### config.mk
export PLATFORM = asap7
export DESIGN_NAME = handover_ctrl
export DESIGN_NICKNAME = d
export VERILOG_FILES = /design/src/rtl/handover_pkg.sv /design/src/rtl/sq_argmax.sv /design/src/rtl/handover_ctrl.sv
export SDC_FILE = /design/constraint.sdc
export NUM_CORES = 1
export LEC_CHECK = 0
export BUFFER_PORTS_ARGS = -buffer_cell BUFx3_ASAP7_75t_R
export CAP_MARGIN = 30
export CORE_MARGIN = 1
export CORE_UTILIZATION = 34
export CORNER = TC
export CTS_CLUSTER_SIZE = 8
export DETAILED_ROUTE_END_ITERATION = 10
export GPL_TIMING_DRIVEN = 0
export PLACE_DENSITY_LB_ADDON = 0.15
export SLEW_MARGIN = 5
export SYNTH_ARGS = -nofsm -noshare
export SYNTH_HDL_FRONTEND = slang
export SYNTH_SLANG_ARGS = --single-unit
### constraint.sdc
# times in ps, capacitances in fF
create_clock -name clk -period 915 [get_ports clk]
set_clock_uncertainty 20 [all_clocks]
set_input_delay 45.75 -clock clk [delete_from_list [all_inputs] [get_ports clk]]
set_output_delay 45.75 -clock clk [all_outputs]
set_load 2 [all_outputs]
### src/rtl/handover_pkg.sv
// Shared types and helpers for the handover controller: FSM state encoding,
// index-width helper and the argmax tie-break rule.
package handover_pkg;

    typedef enum logic [1:0] {
        ST_IDLE = 2'd0,
        ST_TTT  = 2'd1,
        ST_REQ  = 2'd2
    } ho_state_e;

    // On equal signal quality the lowest cell index is kept as the best cell.
    localparam logic TIE_LOWEST_IDX = 1'b1;

    function automatic int idx_w(input int n);
        if (n <= 2) begin
            return 1;
        end else begin
            return $clog2(n);
        end
    endfunction

endpackage

### src/rtl/sq_argmax.sv
// Combinational search for the strongest cell among N_CELLS packed
// signal-quality samples; reports its index and its quality value.
module sq_argmax
    import handover_pkg::*;
#(
    parameter int N_CELLS = 3,
    parameter int SQ_W    = 8,
    localparam int IDX_W  = idx_w(N_CELLS)
) (
    input  logic [N_CELLS*SQ_W-1:0] sq,
    output logic [IDX_W-1:0]        best_idx,
    output logic [SQ_W-1:0]         best_sq
);

    // Linear scan; only a strictly larger sample displaces the current best
    // when the lowest-index tie rule is selected.
    always_comb begin
        best_idx = {IDX_W{1'b0}};
        best_sq  = sq[SQ_W-1:0];
        for (int i = 1; i < N_CELLS; i++) begin
            if ((sq[i*SQ_W +: SQ_W] > best_sq) ||
                (!TIE_LOWEST_IDX && (sq[i*SQ_W +: SQ_W] == best_sq))) begin
                best_idx = IDX_W'(i);
                best_sq  = sq[i*SQ_W +: SQ_W];
            end else begin
                best_idx = best_idx;
                best_sq  = best_sq;
            end
        end
    end

endmodule

### src/rtl/handover_ctrl.sv
// Handover controller: registers cell samples, picks the strongest cell and
// requests a handover after hysteresis and time-to-trigger qualification.
module handover_ctrl
    import handover_pkg::*;
#(
    parameter int N_CELLS = 3,
    parameter int SQ_W    = 8,
    parameter int DATA_W  = 4,
    parameter int HYST    = 4,
    parameter int TTT     = 3,
    localparam int IDX_W  = idx_w(N_CELLS)
) (
    input  logic                    clk,
    input  logic                    reset,
    input  logic                    compare_enable,
    input  logic [N_CELLS*SQ_W-1:0] sq_in,
    input  logic [DATA_W-1:0]       data_in,
    input  logic                    ho_ack,
    output logic                    ho_req,
    output logic [IDX_W-1:0]        ho_target,
    output logic [IDX_W-1:0]        serving,
    output logic                    serving_vld,
    output logic [N_CELLS*SQ_W-1:0] sq_out,
    output logic [DATA_W-1:0]       final_data
);

    localparam int CNT_W = idx_w(TTT + 1);
    localparam logic [SQ_W:0] HYST_EXT = (SQ_W+1)'(HYST);

    logic [N_CELLS*SQ_W-1:0] sq_r;
    logic [DATA_W-1:0]       data_r;
    ho_state_e               state_r;
    ho_state_e               state_nxt_s;
    logic [IDX_W-1:0]        cand_r;
    logic [IDX_W-1:0]        cand_nxt_s;
    logic [CNT_W-1:0]        cnt_r;
    logic [CNT_W-1:0]        cnt_nxt_s;
    logic [CNT_W-1:0]        cnt_inc_s;
    logic                    ho_req_r;
    logic [IDX_W-1:0]        ho_target_r;
    logic [IDX_W-1:0]        serving_r;
    logic                    serving_vld_r;
    logic [IDX_W-1:0]        best_idx_s;
    logic [SQ_W-1:0]         best_sq_s;
    logic [SQ_W-1:0]         serving_sq_s;
    logic                    qualify_s;
    logic                    ack_take_s;

    sq_argmax #(
        .N_CELLS (N_CELLS),
        .SQ_W    (SQ_W)
    ) u_argmax (
        .sq       (sq_r),
        .best_idx (best_idx_s),
        .best_sq  (best_sq_s)
    );

    // Sample and data registers: plain one-cycle copies of the inputs.
    always_ff @(posedge clk or negedge reset) begin
        if (!reset) begin
            sq_r   <= {(N_CELLS*SQ_W){1'b0}};
            data_r <= {DATA_W{1'b0}};
        end else begin
            sq_r   <= sq_in;
            data_r <= data_in;
        end
    end

    // Qualification is done one bit wider than the samples so serving+HYST
    // cannot wrap near full scale.
    always_comb begin
        serving_sq_s = sq_r[serving_r*SQ_W +: SQ_W];
        if (!serving_vld_r) begin
            qualify_s = 1'b1;
        end else begin
            qualify_s = (best_idx_s != serving_r) &&
                        ({1'b0, best_sq_s} > ({1'b0, serving_sq_s} + HYST_EXT));
        end
    end

    // The handshake only completes once the request is visible on ho_req.
    always_comb begin
        ack_take_s = (state_r == ST_REQ) && ho_req_r && ho_ack;
        cnt_inc_s  = cnt_r + CNT_W'(1);
    end

    // Next-state logic for IDLE / TTT / REQ, candidate latch and TTT counter.
    always_comb begin
        state_nxt_s = state_r;
        cand_nxt_s  = cand_r;
        cnt_nxt_s   = cnt_r;
        case (state_r)
            ST_IDLE: begin
                if (compare_enable && qualify_s) begin
                    cand_nxt_s = best_idx_s;
                    if (!serving_vld_r || (TTT == 1)) begin
                        state_nxt_s = ST_REQ;
                        cnt_nxt_s   = {CNT_W{1'b0}};
                    end else begin
                        state_nxt_s = ST_TTT;
                        cnt_nxt_s   = CNT_W'(1);
                    end
                end else begin
                    cnt_nxt_s = {CNT_W{1'b0}};
                end
            end
            ST_TTT: begin
                if (!compare_enable || !qualify_s) begin
                    state_nxt_s = ST_IDLE;
                    cnt_nxt_s   = {CNT_W{1'b0}};
                end else if (best_idx_s != cand_r) begin
                    cand_nxt_s = best_idx_s;
                    cnt_nxt_s  = CNT_W'(1);
                end else if (cnt_inc_s == CNT_W'(TTT)) begin
                    state_nxt_s = ST_REQ;
                    cnt_nxt_s   = {CNT_W{1'b0}};
                end else begin
                    cnt_nxt_s = cnt_inc_s;
                end
            end
            ST_REQ: begin
                if (ack_take_s) begin
                    state_nxt_s = ST_IDLE;
                end else begin
                    state_nxt_s = ST_REQ;
                end
            end
            default: begin
                state_nxt_s = ST_IDLE;
                cnt_nxt_s   = {CNT_W{1'b0}};
            end
        endcase
    end

    // FSM state, latched candidate and TTT counter.
    always_ff @(posedge clk or negedge reset) begin
        if (!reset) begin
            state_r <= ST_IDLE;
            cand_r  <= {IDX_W{1'b0}};
            cnt_r   <= {CNT_W{1'b0}};
        end else begin
            state_r <= state_nxt_s;
            cand_r  <= cand_nxt_s;
            cnt_r   <= cnt_nxt_s;
        end
    end

    // Request/serving outputs; ho_target is captured once per request.
    always_ff @(posedge clk or negedge reset) begin
        if (!reset) begin
            ho_req_r      <= 1'b0;
            ho_target_r   <= {IDX_W{1'b0}};
            serving_r     <= {IDX_W{1'b0}};
            serving_vld_r <= 1'b0;
        end else begin
            ho_req_r <= (state_r == ST_REQ) && !ack_take_s;
            if ((state_r == ST_REQ) && !ho_req_r) begin
                ho_target_r <= cand_r;
            end else begin
                ho_target_r <= ho_target_r;
            end
            if (ack_take_s) begin
                serving_r     <= ho_target_r;
                serving_vld_r <= 1'b1;
            end else begin
                serving_r     <= serving_r;
                serving_vld_r <= serving_vld_r;
            end
        end
    end

    assign ho_req      = ho_req_r;
    assign ho_target   = ho_target_r;
    assign serving     = serving_r;
    assign serving_vld = serving_vld_r;
    assign sq_out      = sq_r;
    assign final_data  = data_r;

endmodule

# Word-level counts from Yosys, hierarchy flattened

Cells that the tools add are included.

Register bits: 40
Input port bits: 32

Order comparisons: 3
Muxes and demuxes: 22
Reduce and logical (&&, ||, !) cells: 15
Equal/unequal tests: 10
Add/subtract/negate cells: 2
Shift operators: 1

Operator list:

| operator                                             | number |
|---|---|
| 2-to-1 mux 2 bit                                     | 14 |
| indexed part select 24 x 6 -> 8 bit                  | 1 |
| greater-than comparator 8 bit                        | 2 |
| 2-to-1 mux 8 bit                                     | 2 |
| one-hot mux 2 bit (3 select lines)                   | 2 |
| adder 8 x 3 -> 9 bit (second input constant)         | 1 |
| greater-than comparator 8 x 9 -> 1 bit               | 1 |
| logical AND 1 bit                                    | 6 |
| != test 2 bit (second input constant)                | 3 |
| != test 3 bit (second input constant)                | 2 |
| equality test 2 bit (second input constant)          | 2 |
| zero test 1 bit                                      | 4 |
| != test 2 bit                                        | 2 |
| one-hot mux 2 bit (2 select lines)                   | 1 |
| AND reduction 4 bit                                  | 1 |
| 2-to-1 mux 1 bit                                     | 3 |
| AND reduction 3 bit                                  | 1 |
| adder 2 x 1 -> 2 bit (second input constant)         | 1 |
| equality test 2 x 1 -> 1 bit (second input constant) | 1 |
| zero test 2 bit                                      | 1 |
| nonzero test 2 bit                                   | 1 |
| logical OR 1 bit                                     | 1 |

# Longest topological paths before layout

Gate-level depths: netlist of the first run.

Word-level depth: 11
Mapped depth: 20
Gate-level depth less buffers: 17

# Modules after synthesis

Synthesis of the first run repeated with hierarchy kept, for this count alone.

Cell total of the unflattened synthesis: 379
Area total of the unflattened synthesis: 49.543 um2

By module, submodules not included:

| module        | area an instance (um2) | times used | cells each | sequential area each (um2) |
|---|---|---|---|---|
| handover_ctrl | 31.026                 | 1          | 205        | 15.163 |
| sq_argmax     | 18.517                 | 1          | 174        | 0.000 |

# Worst setup path after synthesis of the first run

OpenSTA, ideal clock, no wires.

Path type: register to register
Start point: reg sq_r[1] (netlist: sq_out[1])
End point: reg cnt_r[0]
Period minus slack after synthesis: 670.5 ps
Required time: 876.0 ps
Path buffers: 1
Data arrival time: 631.6 ps
Stages on the path, launching flop included: 19
Slack: 244.5 ps
Setup time: 19.0 ps
Path through: DFFASRHQNx1 -> INVx3 -> AO21x1 -> AO222x2 -> AOI221x1 -> OA21x2 -> BUFx6f -> AO21x1 -> AND4x1 -> AO22x2 -> AOI211x1 -> OA211x2 -> OR4x1 -> OA211x2 -> OR4x1 -> AND4x2 -> OAI22x1 -> AND4x1 -> AO211x2

Word-level cells in the longest chain between the ends: 11

RTL lines:

| item                                                                           | line                                     | source |
|---|---|---|
| from (decl)                                                                    | handover_ctrl.sv:30                      | `logic [N_CELLS*SQ_W-1:0] sq_r;` |
| from (signal assigned)                                                         | handover_ctrl.sv:61                      | `sq_r <= {(N_CELLS*SQ_W){1'b0}};` |
| from (signal assigned)                                                         | handover_ctrl.sv:64                      | `sq_r <= sq_in;` |
| greater-than comparator 8 bit                                                  | sq_argmax.sv:21                          | `if ((sq[i*SQ_W +: SQ_W] > best_sq) \|\|` |
| 2-to-1 mux 8 bit                                                               | sq_argmax.sv:21                          |  |
| greater-than comparator 8 bit                                                  | sq_argmax.sv:21                          |  |
| 2-to-1 mux 8 bit / 2-to-1 mux 2 bit (equally long branches)                    | sq_argmax.sv:21                          |  |
| greater-than comparator 8 x 9 -> 1 bit / != test 2 bit (equally long branches) | handover_ctrl.sv:77, handover_ctrl.sv:76 |  |
| logical AND 1 bit                                                              | handover_ctrl.sv:76                      | `qualify_s = (best_idx_s != serving_r) &&` |
| 2-to-1 mux 1 bit                                                               | handover_ctrl.sv:73                      | `if (!serving_vld_r) begin` |
| zero test 1 bit                                                                | handover_ctrl.sv:108                     | `if (!compare_enable \|\| !qualify_s) begin` |
| logical OR 1 bit                                                               | handover_ctrl.sv:108                     |  |
| 2-to-1 mux 2 bit                                                               | handover_ctrl.sv:108                     |  |
| one-hot mux 2 bit (3 select lines) *                                           | handover_ctrl.sv:92                      | `case (state_r)` |
| to (signal assigned)                                                           | handover_ctrl.sv:140                     | `cnt_r <= {CNT_W{1'b0}};` |
| to (signal assigned)                                                           | handover_ctrl.sv:144                     | `cnt_r <= cnt_nxt_s;` |
| to (decl)                                                                      | handover_ctrl.sv:36                      | `logic [CNT_W-1:0] cnt_r;` |

Every way passes the cells marked *; elsewhere a longest branch is shown, timed or not.
A chain may end at the register's enable or synchronous reset.

# Final worst setup path of the first run

Start point: reg sq_r[4] (netlist: sq_out[4])
End point: reg cnt_r[0]

The elaborated chain is that of the path after synthesis.

==> flow_results.xml, run 1 <==
<?xml version="1.0" encoding="UTF-8"?>
<metrics>
  <group name="run_status">
    <metric name="status" unit="">complete, no violations</metric>
  </group>
  <group name="timing">
    <metric name="rsz_0062_raised_after_global_routing" unit="">no</metric>
    <metric name="finalHoldViolations" unit="">0</metric>
    <metric name="max_slew_margin" unit="%">71.95</metric>
    <metric name="timing.setup.tns" unit="ps">0</metric>
    <metric name="report.final.slew_viol_count" unit="">0</metric>
    <metric name="fin_crit_sh" unit="%">79.42</metric>
    <metric name="timing.final.ws_setup" unit="ps">188.3</metric>
    <metric name="clock.fmax" unit="MHz">1376</metric>
    <metric name="setup_violations_final" unit="">0</metric>
    <metric name="transition_at_the_pin_with_the_smallest_max_transition_slack" unit="ps">89.77</metric>
    <metric name="min_period" unit="ps">726.7</metric>
  </group>
  <group name="synth">
    <metric name="yosysSeqAreaShare" unit="%">33.73</metric>
    <metric name="synth.yosys.warnings" unit="">1</metric>
    <metric name="yosysUniqueCellTypes" unit="">49</metric>
    <metric name="cell_area_after_synthesis" unit="µm²">44.95</metric>
    <metric name="syn-instance-count" unit="">344</metric>
    <metric name="postSynthRegisterBits" unit="">40</metric>
    <metric name="postSynthAreaPerCell" unit="µm²">0.1307</metric>
  </group>
  <group name="floorplanning">
    <metric name="die_span_in_x" unit="µm">13.50</metric>
    <metric name="boundaryPins" unit="">66</metric>
    <metric name="die_area" unit="µm²">182.2</metric>
    <metric name="placementRows" unit="">42</metric>
    <metric name="starting_density_of_the_core" unit="%">34.62</metric>
    <metric name="coreArea" unit="µm²">129.8</metric>
    <metric name="die-height" unit="µm">13.50</metric>
  </group>
  <group name="cells_and_area">
    <metric name="layout.nets" unit="">575</metric>
    <metric name="fraction_of_layout_instances_using_a_drive_strength_above_1" unit="%">49.82</metric>
    <metric name="design_area" unit="µm²">61.97</metric>
    <metric name="antenna_cells_inserted" unit="">0</metric>
    <metric name="most-common-layout-cells" unit="">BUFx2_ASAP7_75t_R, BUFx3_ASAP7_75t_R, DFFASRHQNx1_ASAP7_75t_R, TIEHIx1_ASAP7_75t_R</metric>
    <metric name="mostFrequentLayoutCell" unit="">BUFx2_ASAP7_75t_R</metric>
    <metric name="area_added_between_synthesis_and_finish" unit="%">37.85</metric>
  </group>
  <group name="job">
    <metric name="cap_violations" unit="">0</metric>
  </group>
  <group name="setup_path">
    <metric name="worstSetupStartpointType" unit="">flop</metric>
    <metric name="critPathMaxFanout" unit="">10</metric>
    <metric name="path_class" unit="">flop to flop</metric>
    <metric name="critPathMostFrequentCell" unit="">AND4x1_ASAP7_75t_R</metric>
    <metric name="cp_slowest_cell" unit="">DFFASRHQNx1_ASAP7_75t_R</metric>
    <metric name="critical-path-top-delay-family" unit="">compound AO/OA/AOI/OAI gates</metric>
    <metric name="worstSetupPathDepth" unit="">18</metric>
    <metric name="slowest_delay" unit="ps">84</metric>
    <metric name="critPathCaptureType" unit="">flop</metric>
    <metric name="crit_path_cell_trace" unit="">XNOR2x2 &gt; AND4x1 &gt; INVx1 &gt; AOI221x1 &gt; OAI21x1 &gt; BUFx6f &gt; AO21x1 &gt; AND4x1 &gt; AO22x2 &gt; AOI211x1 &gt; OA211x2 &gt; OR4x1 &gt; OA211x2 &gt; OR4x1 &gt; AND4x2 &gt; OAI22x1 &gt; AND4x1 &gt; AO211x2</metric>
    <metric name="timing.reg2reg.worst_path_depth" unit="">18</metric>
    <metric name="cp_num_buf_inv" unit="">2</metric>
    <metric name="timing.critical_path.required" unit="ps">938</metric>
    <metric name="critPathArrivalTime" unit="ps">750</metric>
  </group>
  <group name="pwr">
    <metric name="power" unit="W">0.0001578</metric>
    <metric name="vdd.ir_drop.worst" unit="V">0.0009434</metric>
    <metric name="power_per_cell_area" unit="nW/µm²">2547</metric>
    <metric name="leak_pwr" unit="nW">45.08</metric>
  </group>
  <group name="place">
    <metric name="gp_congestion" unit="">0.5717</metric>
    <metric name="placed_area" unit="µm²">54.79</metric>
    <metric name="portBuffers" unit="">65</metric>
    <metric name="place_worst_setup_slack" unit="ps">191.3</metric>
    <metric name="hpwl" unit="µm">831.2</metric>
  </group>
  <group name="route">
    <metric name="drt_iter0_markers" unit="">88</metric>
    <metric name="routed_via_density" unit="">6.311</metric>
    <metric name="totalWireLength" unit="mm">1.125</metric>
    <metric name="drt_drc_violations_left" unit="">0</metric>
    <metric name="via_count" unit="">3963</metric>
    <metric name="detail-route-antenna-nets" unit="">0</metric>
    <metric name="wl_per_cell" unit="µm">1.791</metric>
    <metric name="drtPass1Iterations" unit="">4</metric>
  </group>
  <group name="cts">
    <metric name="cts_inserted_buffers" unit="">5</metric>
    <metric name="clkTransAtPathRegs" unit="ps">24</metric>
    <metric name="ctsLongestPathBuffers" unit="">2</metric>
    <metric name="cts_tree" unit="">done</metric>
    <metric name="clockRootBuffer" unit="">BUFx4_ASAP7_75t_R</metric>
    <metric name="cts-resized-gates" unit="">0</metric>
    <metric name="cts_htree_levels" unit="">2</metric>
    <metric name="number_of_clock_sinks_seen_by_cts" unit="">40</metric>
    <metric name="clock_latency" unit="ps">59</metric>
  </group>
  <group name="global_route">
    <metric name="grt-ovfl-total" unit="">0</metric>
    <metric name="global_route_wire_length_before_repair" unit="mm">1.808</metric>
    <metric name="grt_max_degree" unit="">27</metric>
    <metric name="number_of_global_route_vias_before_repair" unit="">3901</metric>
    <metric name="globalRouteTotalUtil" unit="%">7.798</metric>
  </group>
  <group name="min_path">
    <metric name="worstHoldPathType" unit="">primary input to asynchronous set/reset pin</metric>
  </group>
</metrics>
==> cell families after synthesis <==
kind of cell	after synthesis	synth area share, %
AO/OA/AOI/OAI	107	27.21
XOR/XNOR	14	5.060
adder cells (fa/ha/maj)	2	0.5838
buffers and inverters	63	8.985
flip-flops	40	33.73
other	1	0.09731
AND/OR/NAND/NOR	117	24.33
==> sequential cells by signal (all words and copies together), names as in the netlist <==
| register | flops |
|---|---|
| sq_out | 24 |
| final_data | 4 |
| cand_r | 2 |
| cnt_r | 2 |
| ho_target | 2 |
| serving | 2 |
| state_r | 2 |
| ho_req | 1 |
| serving_vld | 1 |
==> synth_stat cells (all sizes together) <==
cell,instances,area (µm²)
OR5,2,0.2479
OA211,14,1.633
XNOR2,10,1.633
AO221,10,1.473
AO32,2,0.2333
BUF,16,1.779
NOR3,2,0.3208
NAND2,37,3.237
NAND3,2,0.3208
MAJ,2,0.2624
AND2,17,1.545
OAI22,2,0.2916
AO22,2,0.2770
AND4,8,0.8602
DFFASRHQN,40,15.16
OA22,2,0.2916
OR4,6,0.6124
AOI21,8,0.9331
AND3,15,1.312
OR2,6,0.5249
AO222,1,0.1750
XOR2,4,0.6415
INV,47,2.260
AND5,1,0.1166
OAI21,2,0.2333
AOI211,2,0.3499
AOI22,1,0.1458
OA21,19,1.939
OR3,9,0.7873
TIEHI,1,0.04374
OA222,2,0.3499
NOR2,12,1.050
AO21,37,3.266
AOI221,2,0.4082
AO211,1,0.2333
==> final cells by class <==
class                      count  area [µm²]
fill                         725       67.86
multi-input combinational    240       25.70
sequential                    40       15.16
timing repair buffer         153       12.10
tap                           84       2.449
inverter                      47       2.260
buffer                        16       1.779
tie                           40       1.750
clock buffer                   7      0.6561
clock inverter                 1      0.1021
==> repair_timing <==
item | CTS | global route
setup buffers | 0 | 0
hold buffers | 88 | 0
endpoints found under the hold margin | 69 | 0
==> through the flow <==
stage	hold WS [ps]	instances	utilization (%)
6_report	1.728	628	47.73
5_1_grt	1.967	628	47.73
3_3_place_gp	29.77	532	42.21
2_1_floorplan	4.587	383	-
4_1_cts	0.4490	628	47.73
3_5_place_dp	29.83	532	42.21
==> power breakdown <==
group	leakage [nW]	internal (W)	switching, W
registers	6.99	0.0000445	0.00000456
clock network	0.861	0.0000127	0.0000182
logic	37.2	0.0000404	0.0000374
==> final timing paths <==
| check | from | to | slack (ps) |
|---|---|---|---|
| worst max-delay path | sq_out[4]$_DFF_PN0_ | cnt_r[0]$_DFFE_PN0N_ | 188 |
| worst min-delay path | reset | serving[1]$_DFFE_PN0P_ | 2 |
| worst max register to register | sq_out[4]$_DFF_PN0_ | cnt_r[0]$_DFFE_PN0N_ | 188 |
| worst min register to register | cand_r[1]$_DFFE_PN0P_ | cand_r[1]$_DFFE_PN0P_ | 42 |
| max in group asynchronous | reset | sq_out[23]$_DFF_PN0_ | 797 |
| min in group clk | ho_ack | ho_req$_DFF_PN0_ | 8 |
==> worst min-delay path, stage by stage <==
cell	delay [ps]
BUFx2_ASAP7_75t_R	13
BUFx2_ASAP7_75t_R	16
BUFx3_ASAP7_75t_R	34
==> metal layers <==
metal,wire length (µm),GRT usage (%),vias to the layer above
M1,-,-,1557
M2,421,15.55,2187
M3,605,17.27,166
M4,59,2.539,53
M5,38,2.401,0
M6,0,0,0
M7,0,0,-
Power figures use the tool's default switching activity.
==> inputs of run 2 (changes only) <==
- ABC_AREA: unset -> 1
- clock period: 915 -> 635 ps (I/O delays scaled with it)
==> run 2 against run 1 <==
Net effect:
- cell area up 33%
- area after synthesis increased by 30%
- largest power group unchanged
- clock power is 50% higher
==> flow_results.xml, run 2 <==
<?xml version="1.0" encoding="UTF-8"?>
<metrics>
  <group name="global_route">
    <metric name="grt_max_degree" unit="">41</metric>
    <metric name="m4_track_utilization_from_global_routing" unit="%">2.166</metric>
    <metric name="globalRouteTotalUtil" unit="%">7.325</metric>
    <metric name="global_route_wire_length_before_repair" unit="mm">2.151</metric>
    <metric name="grt_util_m2" unit="%">15.53</metric>
    <metric name="number_of_global_route_vias_before_repair" unit="">4645</metric>
    <metric name="groute.layer.m3.usage" unit="%">15.79</metric>
    <metric name="gr-max-usage-layer" unit="">M3</metric>
    <metric name="grt-ovfl-total" unit="">0</metric>
  </group>
  <group name="pwr">
    <metric name="power_per_cell_area" unit="nW/µm²">5631</metric>
    <metric name="pwr-share-seq" unit="%">18.2</metric>
    <metric name="switch_pwr" unit="W">0.0002270</metric>
    <metric name="swShare" unit="%">48.96</metric>
    <metric name="vdd.ir_drop.worst" unit="V">0.001778</metric>
    <metric name="leak_pwr" unit="nW">61.20</metric>
    <metric name="internal-power" unit="W">0.0002365</metric>
    <metric name="p_comb_share" unit="%">71.8</metric>
    <metric name="pwr-share-clk" unit="%">10.0</metric>
  </group>
  <group name="setup_path">
    <metric name="critPathArrivalTime" unit="ps">654</metric>
    <metric name="critical_path.reg2reg.startpoint" unit="">sq_out[10]$_DFF_PN0_</metric>
    <metric name="cp_num_buf_inv" unit="">5</metric>
    <metric name="cp_slowest_cell" unit="">DFFASRHQNx1_ASAP7_75t_R</metric>
    <metric name="crit_path_cell_trace" unit="">BUFx3 &gt; XOR2x2 &gt; NOR2x1 &gt; AOI21x1 &gt; OAI21x1 &gt; NAND2x2 &gt; BUFx6f &gt; NAND2x2 &gt; AOI21x1 &gt; INVx1 &gt; AOI21x1 &gt; NAND2x2 &gt; NOR2x2 &gt; BUFx6f &gt; NOR2x2 &gt; BUFx3 &gt; XOR2x2 &gt; AND3x1 &gt; AOI21x1 &gt; OAI21x1 &gt; OAI21x1 &gt; NAND3x2 &gt; NOR2x1 &gt; NOR2x2</metric>
    <metric name="critPathMaxFanout" unit="">6</metric>
    <metric name="worstSetupStartpointType" unit="">flop</metric>
    <metric name="timing.critical_path.required" unit="ps">659</metric>
    <metric name="path_class" unit="">flop to flop</metric>
    <metric name="slowest_delay" unit="ps">65</metric>
    <metric name="critical-path-top-delay-family" unit="">simple AND/OR/NAND/NOR gates</metric>
    <metric name="critPathMostFrequentCell" unit="">AOI21x1_ASAP7_75t_R</metric>
    <metric name="rr_endpoint" unit="">cand_r[1]$_DFFE_PN0P_</metric>
    <metric name="critPathCaptureType" unit="">flop</metric>
    <metric name="reg2reg_setup_slack" unit="ps">5</metric>
    <metric name="timing.reg2reg.worst_path_depth" unit="">24</metric>
  </group>
  <group name="cts">
    <metric name="cts_inserted_buffers" unit="">5</metric>
    <metric name="number_of_clock_sinks_seen_by_cts" unit="">40</metric>
    <metric name="cts_tree" unit="">done</metric>
    <metric name="ctsLongestPathBuffers" unit="">2</metric>
    <metric name="clock_latency" unit="ps">60</metric>
    <metric name="clkTransAtPathRegs" unit="ps">27</metric>
    <metric name="cts_htree_levels" unit="">2</metric>
    <metric name="clockRootBuffer" unit="">BUFx4_ASAP7_75t_R</metric>
  </group>
  <group name="timing">
    <metric name="timing.setup.tns" unit="ps">0</metric>
    <metric name="fin_crit_sh" unit="%">99.18</metric>
    <metric name="clock.fmax" unit="MHz">1588</metric>
    <metric name="min_period" unit="ps">629.8</metric>
    <metric name="max_slew_margin" unit="%">40.36</metric>
    <metric name="timing.final.ws_setup" unit="ps">5.231</metric>
    <metric name="report.final.slew_viol_count" unit="">0</metric>
    <metric name="finalHoldViolations" unit="">0</metric>
    <metric name="setup_violations_final" unit="">0</metric>
    <metric name="rsz_0062_raised_after_global_routing" unit="">yes</metric>
    <metric name="transition_at_the_pin_with_the_smallest_max_transition_slack" unit="ps">190.9</metric>
  </group>
  <group name="synth">
    <metric name="synthTopCellsByCount" unit="">INVx1_ASAP7_75t_R, AOI21x1_ASAP7_75t_R, NAND2x1_ASAP7_75t_R, NOR2x1_ASAP7_75t_R, OAI21x1_ASAP7_75t_R</metric>
    <metric name="synth.yosys.warnings" unit="">1</metric>
    <metric name="synth_flop_cell" unit="">DFFASRHQNx1_ASAP7_75t_R</metric>
    <metric name="yosysSeqAreaShare" unit="%">25.94</metric>
    <metric name="share_of_synthesized_registers_carrying_an_async_set_or_reset" unit="%">100.0</metric>
    <metric name="yosysUniqueCellTypes" unit="">31</metric>
    <metric name="postSynthAreaPerCell" unit="µm²">0.1282</metric>
    <metric name="synthDominantCellAreaShare" unit="%">25.94</metric>
    <metric name="syn-instance-count" unit="">456</metric>
    <metric name="postSynthRegisterBits" unit="">40</metric>
    <metric name="yosysTopAreaCell" unit="">DFFASRHQNx1_ASAP7_75t_R</metric>
    <metric name="yosys.cell_count.top_type" unit="">INVx1_ASAP7_75t_R</metric>
    <metric name="post_synth_main_area_contributors" unit="">DFFASRHQNx1_ASAP7_75t_R, AOI21x1_ASAP7_75t_R, OAI21x1_ASAP7_75t_R</metric>
    <metric name="cell_area_after_synthesis" unit="µm²">58.47</metric>
  </group>
  <group name="cells_and_area">
    <metric name="num-fill-cells" unit="">921</metric>
    <metric name="area_added_between_synthesis_and_finish" unit="%">40.80</metric>
    <metric name="final_cells" unit="">820</metric>
    <metric name="fraction_of_layout_instances_using_a_drive_strength_above_1" unit="%">44.75</metric>
    <metric name="antenna_cells_inserted" unit="">0</metric>
    <metric name="most-common-layout-cells" unit="">BUFx2_ASAP7_75t_R, BUFx3_ASAP7_75t_R, INVx1_ASAP7_75t_R</metric>
    <metric name="largest_register_ff_count" unit="">24</metric>
    <metric name="mostFrequentLayoutCell" unit="">BUFx2_ASAP7_75t_R</metric>
    <metric name="layout.nets" unit="">755</metric>
  </group>
  <group name="route">
    <metric name="routed_via_density" unit="">5.680</metric>
    <metric name="detail-route-antenna-nets" unit="">0</metric>
    <metric name="wl_m3" unit="µm">690</metric>
    <metric name="wl_per_cell" unit="µm">1.632</metric>
    <metric name="totalWireLength" unit="mm">1.338</metric>
    <metric name="drtPass1Iterations" unit="">3</metric>
    <metric name="wl_m4" unit="µm">74</metric>
    <metric name="via_count" unit="">4658</metric>
    <metric name="drt_drc_violations_left" unit="">0</metric>
    <metric name="drt_iter0_markers" unit="">48</metric>
    <metric name="m2_length" unit="µm">535</metric>
  </group>
  <group name="place">
    <metric name="gp_congestion" unit="">0.5307</metric>
    <metric name="hpwl" unit="mm">1.009</metric>
    <metric name="portBuffers" unit="">65</metric>
    <metric name="placed_cells" unit="">656</metric>
    <metric name="place_worst_setup_slack" unit="ps">-35.18</metric>
  </group>
  <group name="floorplanning">
    <metric name="starting_density_of_the_core" unit="%">34.52</metric>
    <metric name="die-height" unit="µm">15.11</metric>
    <metric name="die_area" unit="µm²">228.4</metric>
    <metric name="die_span_in_x" unit="µm">15.11</metric>
    <metric name="placementRows" unit="">48</metric>
    <metric name="coreArea" unit="µm²">169.4</metric>
    <metric name="boundaryPins" unit="">66</metric>
  </group>
  <group name="job">
    <metric name="cap_violations" unit="">0</metric>
  </group>
  <group name="run_status">
    <metric name="status" unit="">complete, no violations</metric>
  </group>
  <group name="min_path">
    <metric name="worstHoldPathType" unit="">primary input to asynchronous set/reset pin</metric>
  </group>
</metrics>
-- run 2: cell types whose count changed in the layout (fill, tap and decap cells not counted), moves of 11 or more --
cell and change:
INVx1_ASAP7_75t_R +27, OA21x2_ASAP7_75t_R -15, AOI21x1_ASAP7_75t_R +46, NAND2x1_ASAP7_75t_R +11, OA211x2_ASAP7_75t_R -14, AO21x1_ASAP7_75t_R -17, BUFx3_ASAP7_75t_R +29, NAND3x1_ASAP7_75t_R +17
NAND3x2_ASAP7_75t_R +11, NOR2x1_ASAP7_75t_R +34, OAI21x1_ASAP7_75t_R +41, BUFx2_ASAP7_75t_R +29
-- run 2: tightest hold or removal path, delay by kind of cell --
kind	cells	cell delay, ps
buffers and inverters	3	101
-- run 2: kinds of logic after synthesis --
kind of cell / synth area share [%]
compound gates: 24.24
xor+xnor: 5.910
flops: 25.94
other cells: 0.07481
simple gates: 32.72
buf+inv: 11.12
-- run 2: repair_timing --
| action | 4_1_cts | 5_1_grt |
|---|---|---|
| setup buffers | 16 | 18 |
| endpoints found under the setup margin | 6 | 6 |
| gates cloned | 0 | 3 |
| pin swaps | 7 | 15 |
| hold buffers | 119 | 0 |
| endpoints found under the hold margin | 77 | 0 |
| resized for setup | 3 | 11 |
-- run 2: stage by stage --
step	hold slack [ps]	area (µm²)	power (W)	util, %
finish	8.078	82.32	0.0004636	48.61
global route	5.736	82.32	0.0004855	48.61
CTS	6.205	79.77	0.0004566	47.10
detailed placement	15.83	68.66	0.0003894	40.54
global placement	15.76	68.66	0.0003862	40.54
floorplan	-9.413	60.17	0.0003456	-
-- run 2: cell type report --
type,instances,area [µm²],area share (%)
Buffer,22,2.858,3.471
Clock buffer,5,0.5103,0.6199
Clock inverter,3,0.2770,0.3365
Inverter,78,3.762,4.570
Multi-Input combinational cell,315,37.32,45.34
Sequential cell,40,15.16,18.42
Tap cell,96,2.799,3.401
Tie cell,40,1.750,2.125
Timing Repair Buffer,221,17.88,21.71
-- run 2: worst max path at each step --
stage                    startpoint               endpoint  slack, ps  depth (start not counted)
2_1_floorplan  sq_out[10]$_DFF_PN0_  cand_r[1]$_DFFE_PN0P_         28                         25
3_3_place_gp   sq_out[10]$_DFF_PN0_  cand_r[1]$_DFFE_PN0P_        -29                         23
3_5_place_dp   sq_out[10]$_DFF_PN0_  cand_r[1]$_DFFE_PN0P_        -35                         23
4_1_cts        sq_out[15]$_DFF_PN0_  cand_r[1]$_DFFE_PN0P_          2                         26
5_1_grt        sq_out[10]$_DFF_PN0_  cand_r[0]$_DFFE_PN0P_        -19                         25
6_report       sq_out[10]$_DFF_PN0_  cand_r[1]$_DFFE_PN0P_          5                         24
-- run 2: power groups by stage --
stage	Sequential [W]	Combinational, W	Clock (W)
floorplan	0.0000856	0.000260	0
global placement	0.0000869	0.000299	0
detailed placement	0.0000869	0.000303	0
CTS	0.0000847	0.000324	0.0000483
global route	0.0000856	0.000349	0.0000504
finish	0.0000846	0.000333	0.0000464
-- run 2: per-layer routing --
layer	share of wire [%]	vias to the layer above
M7	0	-
M6	0	0
M5	2.8	0
M4	5.5	38
M3	52	150
M2	40	2544
M1	-	1926
